### src/rtl/tomasulo_pkg.sv
// Shared definitions for the Tomasulo functional units: op encodings, default
// tag width and the width of the CDB result record {tag, data[, ovf]}.
// Pure declarations; no logic, no latency, no flow control.
// Build option: ADDER_OVF_EN adds a 1-bit signed-overflow flag to the record.
package tomasulo_pkg;

  localparam logic OP_ADD    = 1'b0;
  localparam logic OP_SUB    = 1'b1;
  localparam int   TAG_W_DEF = 3;

`ifdef ADDER_OVF_EN
  localparam int OVF_W = 1;
`else
  localparam int OVF_W = 0;
`endif

  // Record is packed MSB..LSB as {tag, data[, ovf]}.
  function automatic int result_rec_w(input int width, input int tag_w);
    return tag_w + width + OVF_W;
  endfunction

endpackage

### src/rtl/adder_unit_pipe_if.sv
// Issue and CDB signal bundle between reservation station / arbiter and the adder unit.
// Latency: none (wires only).
// Backpressure: issue_ready throttles the station; cdb_gnt throttles result broadcast.
// Ports: master = station+arbiter side (drives issue_*, cdb_gnt); slave = adder unit side.
// Build option: ADDER_OVF_EN adds cdb_ovf.
import tomasulo_pkg::*;

interface adder_unit_pipe_if #(
  parameter int WIDTH = 16,
  parameter int TAG_W = TAG_W_DEF
);
  logic             issue_valid;
  logic             issue_ready;
  logic             issue_op;
  logic [WIDTH-1:0] issue_a;
  logic [WIDTH-1:0] issue_b;
  logic [TAG_W-1:0] issue_tag;
  logic             cdb_req;
  logic             cdb_gnt;
  logic [WIDTH-1:0] cdb_data;
  logic [TAG_W-1:0] cdb_tag;
`ifdef ADDER_OVF_EN
  logic             cdb_ovf;
`endif

  modport master (
    output issue_valid, issue_op, issue_a, issue_b, issue_tag, cdb_gnt,
    input  issue_ready, cdb_req, cdb_data, cdb_tag
`ifdef ADDER_OVF_EN
    , cdb_ovf
`endif
  );

  modport slave (
    input  issue_valid, issue_op, issue_a, issue_b, issue_tag, cdb_gnt,
    output issue_ready, cdb_req, cdb_data, cdb_tag
`ifdef ADDER_OVF_EN
    , cdb_ovf
`endif
  );
endinterface

### src/rtl/adder_unit_pipe_cdb_result_fifo.sv
// Synchronous result FIFO holding completed CDB records until granted.
// Latency: push visible at dout one edge later when empty; dout is the current head (no read latency).
// Backpressure: none internally; caller must not push when full unless popping the same cycle.
// Ports: Clock, Resetn (async active-low), push/din, pop/dout, full, empty, count.
module cdb_result_fifo #(
  parameter int DEPTH  = 2,
  parameter int DATA_W = 8
) (
  input  logic                       Clock,
  input  logic                       Resetn,
  input  logic                       push,
  input  logic [DATA_W-1:0]          din,
  input  logic                       pop,
  output logic [DATA_W-1:0]          dout,
  output logic                       full,
  output logic                       empty,
  output logic [$clog2(DEPTH+1)-1:0] count
);

  localparam int PTR_W = (DEPTH > 1) ? $clog2(DEPTH) : 1;
  localparam int CNT_W = $clog2(DEPTH + 1);

  logic [DATA_W-1:0] mem [DEPTH];
  logic [PTR_W-1:0]  rd_ptr;
  logic [PTR_W-1:0]  wr_ptr;
  logic              do_push;
  logic              do_pop;

  // Pointers wrap at DEPTH, which need not be a power of two.
  function automatic logic [PTR_W-1:0] ptr_next(input logic [PTR_W-1:0] p);
    return (p == PTR_W'(DEPTH - 1)) ? '0 : p + 1'b1;
  endfunction

  assign empty   = (count == '0);
  assign full    = (count == CNT_W'(DEPTH));
  assign do_pop  = pop && !empty;
  // A push into a full FIFO is accepted only when the head leaves in the same cycle.
  assign do_push = push && (!full || do_pop);
  assign dout    = mem[rd_ptr];

  always_ff @(posedge Clock or negedge Resetn) begin
    if (!Resetn) begin
      rd_ptr <= '0;
      wr_ptr <= '0;
      count  <= '0;
      for (int i = 0; i < DEPTH; i++) mem[i] <= '0;
    end else begin
      if (do_push) begin
        mem[wr_ptr] <= din;
        wr_ptr      <= ptr_next(wr_ptr);
      end
      if (do_pop) rd_ptr <= ptr_next(rd_ptr);
      if (do_push && !do_pop)      count <= count + 1'b1;
      else if (!do_push && do_pop) count <= count - 1'b1;
    end
  end

  a_no_overflow: assert property (@(posedge Clock) disable iff (!Resetn) (push && full) |-> pop);

endmodule

### src/rtl/adder_unit_pipe.sv
// Pipelined integer add/sub unit: issue from the reservation station, broadcast {tag, result} on the CDB.
// Latency: issue fire at edge t -> result in output FIFO at edge t+LATENCY; one issue per cycle.
// Backpressure: credit counter caps ops in flight at OUTBUF_DEPTH; pipeline never stalls, FIFO waits for cdb_gnt.
// Ports: Clock, Resetn (async active-low), au (adder_unit_pipe_if.slave: issue_*, cdb_*), busy.
// Build option: ADDER_OVF_EN carries signed overflow to au.cdb_ovf.
module adder_unit_pipe
  import tomasulo_pkg::*;
#(
  parameter int WIDTH        = 16,
  parameter int TAG_W        = TAG_W_DEF,
  parameter int LATENCY      = 2,
  parameter int OUTBUF_DEPTH = 2
) (
  input  logic              Clock,
  input  logic              Resetn,
  adder_unit_pipe_if.slave  au,
  output logic              busy
);

  localparam int CNT_W = $clog2(OUTBUF_DEPTH + 1);
  localparam int REC_W = result_rec_w(WIDTH, TAG_W);

  typedef struct packed {
    logic [TAG_W-1:0] tag;
    logic [WIDTH-1:0] data;
`ifdef ADDER_OVF_EN
    logic             ovf;
`endif
  } res_t;

  logic [CNT_W-1:0]   inflight;
  logic               issue_fire;
  logic               cdb_fire;
  logic [WIDTH-1:0]   s1_sum;
  res_t               s1_rec;
  logic [LATENCY-1:0] p_vld;
  res_t               p_rec [LATENCY];
  res_t               head;
  logic               fifo_full;
  logic               fifo_empty;
  logic [CNT_W-1:0]   fifo_count;

  // Ready depends only on the credit register, so cdb_gnt never reaches issue_ready.
  assign au.issue_ready = (inflight < CNT_W'(OUTBUF_DEPTH));
  assign issue_fire     = au.issue_valid && au.issue_ready;
  assign cdb_fire       = au.cdb_req && au.cdb_gnt;
  assign busy           = (inflight != '0);

  // Stage-1 arithmetic, modulo 2^WIDTH.
  always_comb begin
    s1_sum = '0;
    unique case (au.issue_op)
      OP_ADD:  s1_sum = au.issue_a + au.issue_b;
      OP_SUB:  s1_sum = au.issue_a - au.issue_b;
      default: s1_sum = '0;
    endcase
  end

  always_comb begin
    s1_rec      = '0;
    s1_rec.tag  = au.issue_tag;
    s1_rec.data = s1_sum;
`ifdef ADDER_OVF_EN
    // Overflow when the effective operands share a sign that the result does not.
    // For SUB the effective B sign is inverted.
    s1_rec.ovf  = (au.issue_a[WIDTH-1] == (au.issue_b[WIDTH-1] ^ (au.issue_op == OP_SUB)))
               && (s1_sum[WIDTH-1] != au.issue_a[WIDTH-1]);
`endif
  end

  // Delay line: stage 0 captures the computed record, later stages only shift it.
  always_ff @(posedge Clock or negedge Resetn) begin
    if (!Resetn) begin
      p_vld <= '0;
      for (int i = 0; i < LATENCY; i++) p_rec[i] <= '0;
    end else begin
      p_vld[0] <= issue_fire;
      if (issue_fire) p_rec[0] <= s1_rec;
      for (int i = 1; i < LATENCY; i++) begin
        p_vld[i] <= p_vld[i-1];
        p_rec[i] <= p_rec[i-1];
      end
    end
  end

  always_ff @(posedge Clock or negedge Resetn) begin
    if (!Resetn) begin
      inflight <= '0;
    end else if (issue_fire && !cdb_fire) begin
      inflight <= inflight + 1'b1;
    end else if (!issue_fire && cdb_fire) begin
      inflight <= inflight - 1'b1;
    end
  end

  cdb_result_fifo #(
    .DEPTH  (OUTBUF_DEPTH),
    .DATA_W (REC_W)
  ) u_fifo (
    .Clock  (Clock),
    .Resetn (Resetn),
    .push   (p_vld[LATENCY-1]),
    .din    (p_rec[LATENCY-1]),
    .pop    (cdb_fire),
    .dout   (head),
    .full   (fifo_full),
    .empty  (fifo_empty),
    .count  (fifo_count)
  );

  assign au.cdb_req  = !fifo_empty;
  assign au.cdb_data = head.data;
  assign au.cdb_tag  = head.tag;
`ifdef ADDER_OVF_EN
  assign au.cdb_ovf  = head.ovf;
`endif

  // Every buffered result still holds a credit, so a full FIFO implies no free credit.
  a_credit_covers_fifo: assert property (@(posedge Clock) disable iff (!Resetn) fifo_count <= inflight);
  a_full_blocks_issue:  assert property (@(posedge Clock) disable iff (!Resetn) fifo_full |-> !au.issue_ready);

endmodule
### src/flat_wrapper.sv
// flat-port wrapper written by rule: the top's interface ports become plain ports
module adder_unit_pipe_flat import tomasulo_pkg::*;
#(
  parameter int WIDTH        = 16,
  parameter int TAG_W        = TAG_W_DEF,
  parameter int LATENCY      = 2,
  parameter int OUTBUF_DEPTH = 2
)
  (Clock, Resetn, busy, au_issue_valid, au_issue_op, au_issue_a, au_issue_b, au_issue_tag, au_cdb_gnt, au_issue_ready, au_cdb_req, au_cdb_data, au_cdb_tag);
  adder_unit_pipe_if #(.WIDTH(WIDTH), .TAG_W(TAG_W)) au_i ();
  input  logic Clock;
  input  logic Resetn;
  output logic busy;
  input wire logic [$bits(au_i.issue_valid)-1:0] au_issue_valid;
  input wire logic [$bits(au_i.issue_op)-1:0] au_issue_op;
  input wire logic [$bits(au_i.issue_a)-1:0] au_issue_a;
  input wire logic [$bits(au_i.issue_b)-1:0] au_issue_b;
  input wire logic [$bits(au_i.issue_tag)-1:0] au_issue_tag;
  input wire logic [$bits(au_i.cdb_gnt)-1:0] au_cdb_gnt;
  output wire logic [$bits(au_i.issue_ready)-1:0] au_issue_ready;
  output wire logic [$bits(au_i.cdb_req)-1:0] au_cdb_req;
  output wire logic [$bits(au_i.cdb_data)-1:0] au_cdb_data;
  output wire logic [$bits(au_i.cdb_tag)-1:0] au_cdb_tag;
  assign au_i.issue_valid = au_issue_valid;
  assign au_i.issue_op = au_issue_op;
  assign au_i.issue_a = au_issue_a;
  assign au_i.issue_b = au_issue_b;
  assign au_i.issue_tag = au_issue_tag;
  assign au_i.cdb_gnt = au_cdb_gnt;
  assign au_issue_ready = au_i.issue_ready;
  assign au_cdb_req = au_i.cdb_req;
  assign au_cdb_data = au_i.cdb_data;
  assign au_cdb_tag = au_i.cdb_tag;
  adder_unit_pipe #(.WIDTH(WIDTH), .TAG_W(TAG_W), .LATENCY(LATENCY), .OUTBUF_DEPTH(OUTBUF_DEPTH)) u_core (.Clock(Clock), .Resetn(Resetn), .au(au_i), .busy(busy));
endmodule
### config.mk
export PLATFORM = asap7
export DESIGN_NAME = adder_unit_pipe_flat
export DESIGN_NICKNAME = d
export VERILOG_FILES = /design/src/rtl/tomasulo_pkg.sv /design/src/rtl/adder_unit_pipe_if.sv /design/src/rtl/adder_unit_pipe_cdb_result_fifo.sv /design/src/rtl/adder_unit_pipe.sv /design/src/flat_wrapper.sv
export SDC_FILE = /design/constraint.sdc
export NUM_CORES = 1
export LEC_CHECK = 0
export BUFFER_PORTS_ARGS = -buffer_cell BUFx4_ASAP7_75t_R
export CELL_PAD_IN_SITES_DETAIL_PLACEMENT = 0
export CELL_PAD_IN_SITES_GLOBAL_PLACEMENT = 1
export CORE_ASPECT_RATIO = 1.25
export CORE_MARGIN = 1
export CORE_UTILIZATION = 49
export CORNER = BC
export DETAILED_ROUTE_END_ITERATION = 8
export PLACE_DENSITY = 0.94
export SETUP_SLACK_MARGIN = 15.0
export SLEW_MARGIN = 5
export SYNTH_ARGS = -nofsm -noshare
export SYNTH_HDL_FRONTEND = slang
export SYNTH_SLANG_ARGS = --single-unit
### constraint.sdc
# times in ps, capacitances in fF
create_clock -name Clock -period 350 [get_ports Clock]
set_clock_uncertainty 5 [all_clocks]
set_input_delay 0 -clock Clock [delete_from_list [all_inputs] [get_ports Clock]]
set_output_delay 0 -clock Clock [all_outputs]
set_load 3 [all_outputs]
==> results of run 1 <==
==> per-stage QoR <==
| step | worst slack [ps] | util (%) | cells |
|---|---|---|---|
| 2_1_floorplan | 56.0 | - | 656 |
| 4_1_cts | 106 | 58.0 | 829 |
| 3_5_place_dp | 57.3 | 55.8 | 787 |
| 3_3_place_gp | 60.3 | 55.8 | 787 |
| 5_1_grt | 96.7 | 58.0 | 829 |
| 6_report | 100 | 58.0 | 829 |
==> cells by family after synthesis <==
| kind of cell | after synthesis |
|---|---|
| other | 1 |
| XOR/XNOR | 45 |
| AO/OA/AOI/OAI | 163 |
| AND/OR/NAND/NOR | 176 |
| adder cells (fa/ha/maj) | 5 |
| flip-flops | 84 |
| buffers and inverters | 99 |
==> what timing repair did <==
| action | 4_1_cts | 5_1_grt |
|---|---|---|
| setup buffers | 0 | 0 |
| hold endpoints to repair | 98 | 0 |
| hold buffers | 28 | 0 |
==> routing by layer <==
metal  vias to the layer above  part of all wire [%]  wire length [um]  track usage (%)
M1                        2177                     -                 -                -
M2                        2957                    34               467             16.3
M3                         238                    55               759             17.5
M4                          33                   7.8               108             2.01
M5                           0                   3.1                43             2.40
M6                           0                     0                 0                0
M7                           -                     0                 0                0
==> critical path: stages, from the launching register on <==
cell and delay [ps]:
DFFASRHQNx1 52, INVx1 16, AND3x1 27, NOR2x1 77, AND3x1 36, AOI21x1 10
==> where the power goes <==
group          total [mW]  internal, mW  switching, mW
registers           0.739         0.612          0.127
logic               0.814         0.418          0.396
clock network       0.222         0.108          0.114
total                1.78          1.14          0.637
==> registers in the layout, indices dropped and copies added (netlist names) <==
register and flops:
u_core.p_rec 38, u_core.u_fifo.mem 38, u_core.inflight 2, u_core.p_vld 2, u_core.u_fifo.count 2, u_core.u_fifo.rd_ptr 1
u_core.u_fifo.wr_ptr 1
==> cell usage after synthesis <==
library cell | instances | area [um2]
AND4x1 | 7 | 0.714
XOR2x2 | 12 | 1.92
OR4x1 | 10 | 1.02
NAND3x1 | 2 | 0.321
OA21x2 | 34 | 3.47
AOI221x1 | 2 | 0.408
OR5x1 | 6 | 0.700
AOI21x1 | 45 | 5.25
AOI211x1 | 4 | 0.700
BUFx6f | 5 | 0.729
AO211x2 | 3 | 0.700
TIEHIx1 | 1 | 0.0437
OR4x2 | 1 | 0.117
OA22x2 | 2 | 0.292
AOI22x1 | 4 | 0.583
OA31x2 | 4 | 0.875
AO21x1 | 24 | 2.10
BUFx3 | 4 | 0.350
AO222x2 | 1 | 0.175
NOR3x1 | 4 | 0.642
NAND2x1 | 40 | 3.50
OR3x1 | 15 | 1.31
AO31x2 | 7 | 1.63
OR2x2 | 5 | 0.437
BUFx2 | 31 | 2.26
AO22x1 | 2 | 0.262
XNOR2x2 | 29 | 4.65
FAx1 | 1 | 0.204
OAI22x1 | 1 | 0.146
NOR2x1 | 7 | 0.612
MAJx2 | 4 | 0.525
OAI21x1 | 8 | 0.933
AO32x1 | 4 | 0.467
OA211x2 | 16 | 1.87
OA222x2 | 1 | 0.175
AO221x1 | 1 | 0.146
AND3x1 | 51 | 4.46
INVx1 | 59 | 2.58
AND2x2 | 28 | 2.45
DFFASRHQNx1 | 84 | 31.8
XNOR2x1 | 4 | 0.700
==> worst max path at each step <==
| stage | from | to | slack [ps] | cells past startpoint |
|---|---|---|---|---|
| finish | u_core.u_fifo.count[1] | u_core.u_fifo.mem[15] | 100 | 5 |
| detailed placement | au_issue_b[4] | u_core.p_rec[31] | 57 | 9 |
| global placement | au_issue_b[4] | u_core.p_rec[31] | 60 | 9 |
| CTS | au_issue_b[4] | u_core.p_rec[31] | 106 | 9 |
| floorplan | au_issue_op | u_core.p_rec[31] | 56 | 12 |
| global route | u_core.u_fifo.count[1] | u_core.u_fifo.mem[29] | 97 | 5 |
==> final cells by class <==
class,instances,area [um2]
multi-input cells,389,44.5
flip-flops and latches,84,31.8
clock buffers,13,1.53
fillers,863,69.4
clock inverters,1,0.0729
tie cells,84,3.67
well taps,106,3.09
inverters,59,2.58
repair buffers,93,8.72
==> results.cfg, run 1 <==
[run_status]
status = finished, violations left
violations = hold timing

[clocking]
root_buffer = BUFx4
htreeDepth = 3
cts_buffers = 9
numClockSinks = 84
tritoncts = done
clock_path_buffers = 2
clk_pin_slew_ps = 18
clkLatencyLatePin_ps = 47

[worst_setup_path]
cp_max_fo = 39
rr_endpoint = u_core.u_fifo.mem[15]
r2r-start = u_core.u_fifo.count[1]
rrSetupSlack_ps = 100
critPathCaptureType = flop
cp.required_ps = 376
worstRegToRegCells = 5
worstPathArrival_ps = 276
worstSetupStartpointType = flop
criticalPathCategory = flop to flop

[floorplanning]
die_h_um = 16.5
std_cell_rows = 53
core_area_um2 = 165
num_io_pins = 62
initial_core_util_pct = 49.8
fp.dieArea_um2 = 224
fp.dieW_um = 13.6

[route]
avgRoutedWirePerCell_um = 1.66
route.vias.total = 5405
first_iter_violations = 106
routed_wirelength_um = 1380
drt_first_pass_iters = 3
vias_per_cell = 6.52
postRouteAntennaNets = 0
drc_errors = 0

[job]
cap_violations = 0

[yosys]
yosys.area_share.simple_pct = 19.8
ys_seq_elements = 84
synth_seq_area_share_pct = 38.7
synthAdderAreaFrac_pct = 0.886
ys_warn_count = 1
ys_types = 41
syn_avg_cell_area_um2 = 0.144
synth_comb_area_leader = compound AO/OA/AOI/OAI gates
synth_compound_area_share_pct = 24.5
synth_cells = 573
synth_area_um2 = 82.3
synth-xor-area-share_pct = 8.84

[grt]
grtUsageTotal_pct = 7.87
grt_max_degree = 85
overflow = 0
grt_pass1_wl_um = 2330
grt_pass1_vias = 5197

[timing]
final_hold_viol_count = 1
slew_headroom_pct = 39.0
whs_ps = -0.473
fin_crit_ps = 250
rsz0062_at_grt = no
setup_tns_ps = 0
finalCritPeriodShare_pct = 71.3
report.final.slew_viol_count = 0
fmax_ghz = 4.01
setup_violations = 0
tightest_slew_ps = 195

[final_layout]
final_layout_size_suffix_gt1_share_pct = 35.1
finalInstanceArea_um2 = 96.0
antennaDiodeCount = 0
area_growth_pct = 16.7
mostFrequentLayoutCells = 84 x DFFASRHQNx1, 84 x TIEHIx1, 70 x BUFx4
fin_nets = 761

[placement]
port_buffers = 61
dpl_cell_area_um2 = 92.2
hpwlAfterDp_um = 1050
gp_congestion = 0.527

[min_path]
hp-class = input port to async pin

[power_and_ir_drop]
finalPower_mw = 1.78
irDropWorstVdd_v = 0.00447
p_leak_nw = 51.1
power_density_nw_per_um2 = 18500
No activity file was read; power rests on OpenSTA's default activity.
==> run 2, diff against run 1 <==
==> constraint.sdc (replaced) <==
# times in ps, capacitances in fF
create_clock -name Clock -period 230 [get_ports Clock]
set_clock_uncertainty 5 [all_clocks]
set_input_delay 0 -clock Clock [delete_from_list [all_inputs] [get_ports Clock]]
set_output_delay 0 -clock Clock [all_outputs]
set_load 3 [all_outputs]
==> run 2 against run 1 <==
Compared with the run above:
- the run now ends clean
- sequential share of layout area is 2.5 points lower
- register-to-register slack worse by 75 ps
- via count is 8.4% higher
- clock power is 55% higher
- critical path type is now input port to flop
- largest cell class unchanged
==> results.cfg, run 2 (same netlist as run 1, synthesis figures left out) <==
[run_status]
status = finished clean

[clocking]
numClockSinks = 84
htreeDepth = 3
clock_path_buffers = 2
clk_pin_slew_ps = 21
clkLatencyLatePin_ps = 48
tritoncts = done
root_buffer = BUFx4
cts_buffers = 9

[final_layout]
filler_cell_count = 841
final_layout_size_suffix_gt1_share_pct = 42.2
fin_nets = 845
mostFrequentLayoutCells = 84 x BUFx3, 84 x DFFASRHQNx1, 84 x TIEHIx1
area_growth_pct = 26.1
multiInputGateArea_um2 = 44.6
biggestRegsByFlops = u_core.p_rec x38, u_core.u_fifo.mem x38
fin_cells = 915
seq_area_um2 = 31.8
antennaDiodeCount = 0

[worst_setup_path]
worstPathArrival_ps = 240
worstRegToRegCells = 6
rrSetupSlack_ps = 26
r2r-start = u_core.u_fifo.count[1]
rr_endpoint = u_core.u_fifo.mem[8]
critPathCaptureType = flop
cp.required_ps = 258
cp-startpoint = au_issue_a[0]
worstSetupStartpointType = input port
crit_path_end = u_core.p_rec[33]
criticalPathCategory = input port to flop
cp_max_fo = 4

[floorplanning]
fp.dieArea_um2 = 224
initial_core_util_pct = 49.8
std_cell_rows = 53
num_io_pins = 62
fp.dieW_um = 13.6
core_area_um2 = 165
die_h_um = 16.5

[route]
route.vias.total = 5858
wl_m3_um = 847
drt_first_pass_iters = 4
avgRoutedWirePerCell_um = 1.62
postRouteAntennaNets = 0
first_iter_violations = 111
vias_per_cell = 6.40
routed_wirelength_um = 1480
m2Wirelength_um = 472
drc_errors = 0
wl_m4_um = 114

[power_and_ir_drop]
irDropWorstVdd_v = 0.00709
p_leak_nw = 58.2
power_density_nw_per_um2 = 27100
finalPower_mw = 2.81

[timing]
final_hold_viol_count = 0
setup_tns_ps = 0
finalCritPeriodShare_pct = 92.2
slew_headroom_pct = 64.4
fmax_ghz = 4.72
tightest_slew_ps = 114
rsz0062_at_grt = no
setup_violations = 0
fin_crit_ps = 212
report.final.slew_viol_count = 0

[placement]
placed_cells = 867
hpwlAfterDp_um = 1160
gp_congestion = 0.529
port_buffers = 61

[job]
cap_violations = 0

[min_path]
hp-class = input port to flop
holdCritStartpoint = au_issue_a[0]

[grt]
overflow = 0
grtUsageTotal_pct = 8.55
grt_max_degree = 85
grt_pass1_wl_um = 2530
grt_pass1_vias = 5648
## run 2: worst max-delay path, cell delays in order
cell	delay, ps
BUFx2	11
BUFx4	17
BUFx2	14
INVx1	12
AND2x2	20
FAx1	20
OA211x2	28
AO31x2	16
AO32x1	26
AOI211x1	19
BUFx3	20
OR3x1	12
AND4x1	22
## run 2: how the worst min path moves through the flow
stage	cells past startpoint	end
6_report	5	u_core.p_rec[19]
5_1_grt	5	u_core.p_rec[19]
4_1_cts	5	u_core.p_rec[19]
3_5_place_dp	3	u_core.p_rec[37]
3_3_place_gp	3	u_core.p_rec[37]
2_1_floorplan	0	u_core.inflight[0]
## run 2: cell type report
class	instances	area share (%)
clock inverter	6	0.534
tap	106	2.98
inverter	59	2.54
clock buffer	10	1.11
timing repair buffer	176	15.6
multi-input combinational	390	43.0
sequential	84	30.7
tie	84	3.54
## run 2: layer usage
metal | vias to the layer above | track usage, % | part of all wire (%)
M7 | - | 0 | 0
M6 | 0 | 0 | 0
M5 | 0 | 2.25 | 3.0
M4 | 37 | 1.99 | 7.7
M3 | 277 | 19.9 | 57
M2 | 3194 | 17.1 | 32
M1 | 2350 | - | -
## run 2: timing repair
action	CTS	global route
hold buffers	28	0
hold endpoints to repair	100	0
setup endpoints to repair	1	5
pin swaps	1	2
cloned	1	0
setup buffers	1	2
## run 2: report_power, final
part | total, mW | internal, mW | switching, mW | leakage [nW]
combinational | 1.34 | 0.709 | 0.632 | 46.7
sequential | 1.12 | 0.929 | 0.194 | 10.2
clock | 0.345 | 0.142 | 0.203 | 1.34
total | 2.81 | 1.78 | 1.03 | 58.2
## run 2: per-stage QoR
step           cell area, um2  hold WS (ps)  utilization [%]  setup WS, ps
2_1_floorplan            86.5         -21.9                -         -39.2
3_3_place_gp             99.5          25.7             60.2         -34.4
3_5_place_dp             99.5          25.9             60.2         -37.1
4_1_cts                   104          1.90             62.6          15.8
5_1_grt                   104          2.28             62.7          15.4
6_report                  104          3.88             62.7          18.0
==> run 3, diff against run 2 <==
==> constraint.sdc (replaced) <==
# times in ps, capacitances in fF
create_clock -name Clock -period 230 [get_ports Clock]
set_clock_uncertainty 5 [all_clocks]
set_input_delay 69 -clock Clock [delete_from_list [all_inputs] [get_ports Clock]]
set_output_delay 69 -clock Clock [all_outputs]
set_load 3 [all_outputs]
==> run 3 against run 2 <==
Compared with the run above:
- the flow now finishes with violations (setup timing)
- final cell count rose by 0.66%
- largest cell class unchanged
- non-clock buffer count is 8 higher
- critical path depth down 2
==> results.cfg, run 3 (same netlist as run 1, synthesis figures left out) <==
[placement]
hpwlAfterDp_um = 1200
port_buffers = 61
dp_slack_ps = -99.1
gp_congestion = 0.533

[worst_setup_path]
cp.required_ps = 257
max_stage_delay_ps = 40
worstRegToRegCells = 7
worstPathArrival_ps = 299
crit_buf_inv = 3
worstSetupStartpointType = input port
cp_max_fo = 5
cpMaxStageDelayCell = OR4x2
critPathCaptureType = flop
rr_endpoint = u_core.u_fifo.mem[23]
r2r-start = u_core.u_fifo.count[1]
crit_family = simple AND/OR/NAND/NOR gates
criticalPathCategory = input port to flop
worstPathCellList = BUFx6f, OR4x2, BUFx6f, OA31x2, XNOR2x1, XNOR2x2, OR3x1, OR5x1, BUFx3, NOR3x1, OA211x2
rrSetupSlack_ps = 31
cp_common_cell = BUFx6f

[clocking]
clock_path_buffers = 2
root_buffer = BUFx4
cts_buffers = 9
tritoncts = done
holdBufCountCts = 0
clk_pin_slew_ps = 17
numClockSinks = 84
htreeDepth = 3
clkLatencyLatePin_ps = 47

[timing]
setup_violations = 30
finalCritPeriodShare_pct = 118
whs_ps = 26.3
final_hold_viol_count = 0
slew_headroom_pct = 74.4
setup_slack_ps = -42.1
report.final.slew_viol_count = 0
fin_crit_ps = 272
rsz0062_at_grt = yes
fmax_ghz = 3.67
tightest_slew_ps = 81.8

[final_layout]
antennaDiodeCount = 0
fin_nets = 852
area_growth_pct = 32.3
final_layout_size_suffix_gt1_share_pct = 45.5
mostFrequentLayoutCells = 99 x BUFx3, 84 x DFFASRHQNx1, 84 x TIEHIx1
final_common_cell = BUFx3
biggestRegsByFlops = u_core.p_rec x38, u_core.u_fifo.mem x38

[grt]
grtUsagem4_pct = 1.90
grt_max_degree = 43
grtUsageTotal_pct = 8.84
overflow = 0
grt_pass1_wl_um = 2620
grt_use_m2_pct = 16.9
grt_pass1_vias = 5968
busiest_layer = M3
m3_usage_pct = 21.4

[power_and_ir_drop]
p_leak_nw = 65.0
switchingPower_mw = 1.09
power_density_nw_per_um2 = 27900
power_frac_comb_pct = 51.4
finalPower_mw = 3.03
swShare_pct = 35.9
clkPwrFrac_pct = 11.0
irDropWorstVdd_v = 0.00909
power_frac_seq_pct = 37.7
intPower_mw = 1.94

[floorplanning]
core_area_um2 = 165
fp.dieArea_um2 = 224
initial_core_util_pct = 49.8
die_h_um = 16.5
num_io_pins = 62
std_cell_rows = 53
fp.dieW_um = 13.6

[route]
routed_wirelength_um = 1530
vias_per_cell = 6.43
route.vias.total = 5926
postRouteAntennaNets = 0
drc_errors = 0
drt_first_pass_iters = 4
first_iter_violations = 69
avgRoutedWirePerCell_um = 1.67

[run_status]
violations = setup timing
status = finished, violations left

[min_path]
whs_path_depth = 1
holdCritStartpoint = u_core.p_rec[22]
holdPathEnd = u_core.p_rec[3]
hp-class = flop to flop

[job]
cap_violations = 0
-- run 3: per-layer routing --
| metal | vias to the layer above | routed length (um) |
|---|---|---|
| M1 | 2359 | - |
| M6 | 0 | 0 |
| M5 | 0 | 34 |
| M4 | 37 | 104 |
| M3 | 236 | 901 |
| M7 | - | 0 |
| M2 | 3294 | 493 |
-- run 3: per-stage QoR --
step / setup TNS (ps) / util, % / cell area [um2] / std cells
floorplan: -893 / - / 86.5 / 656
global placement: -1033 / 61.2 / 101 / 881
detailed placement: -1072 / 61.2 / 101 / 881
CTS: -567 / 65.1 / 108 / 918
global route: -699 / 65.8 / 109 / 921
finish: -568 / 65.8 / 109 / 921
-- run 3: worst max-delay path by stage --
stage                   from          endpoint  slack, ps  cells after the start
6_report       au_issue_b[3]  u_core.p_rec[34]        -42                     11
5_1_grt        au_issue_b[3]  u_core.p_rec[34]        -43                     10
4_1_cts        au_issue_b[1]  u_core.p_rec[34]        -42                     10
3_5_place_dp   au_issue_b[3]  u_core.p_rec[34]        -99                     10
3_3_place_gp   au_issue_b[3]  u_core.p_rec[34]        -96                     10
2_1_floorplan    au_issue_op  u_core.p_rec[31]       -108                     12
-- run 3: area by class of cell --
type	instances	area, um2
Tap cell	106	3.09
Clock buffer	14	1.55
Clock inverter	1	0.0729
Sequential cell	84	31.8
Multi-Input combinational cell	389	46.0
Timing Repair Buffer	184	20.0
Inverter	59	2.64
Tie cell	84	3.67
Fill cell	805	56.6
-- run 3: power by group through the flow --
| stage | clock (mW) | sequential [mW] | combinational [mW] |
|---|---|---|---|
| finish | 0.332 | 1.14 | 1.56 |
| global route | 0.350 | 1.16 | 1.62 |
| CTS | 0.335 | 1.14 | 1.54 |
| detailed placement | 0 | 1.15 | 1.32 |
| global placement | 0 | 1.14 | 1.30 |
| floorplan | 0 | 1.11 | 0.999 |
-- run 3: timing repair --
item | CTS | global route
gates resized for setup | 94 | 14
pin swaps | 57 | 26
cloned | 4 | 0
setup buffers | 18 | 3
endpoints found under the setup margin | 34 | 34
-- run 3: worst register-to-register path: cells and delay by family (launching register included) --
kind | cells | stage delay [ps]
AND/OR/NAND/NOR | 3 | 74
buffers and inverters | 3 | 51
flip-flops | 1 | 46
AO/OA/AOI/OAI | 1 | 10
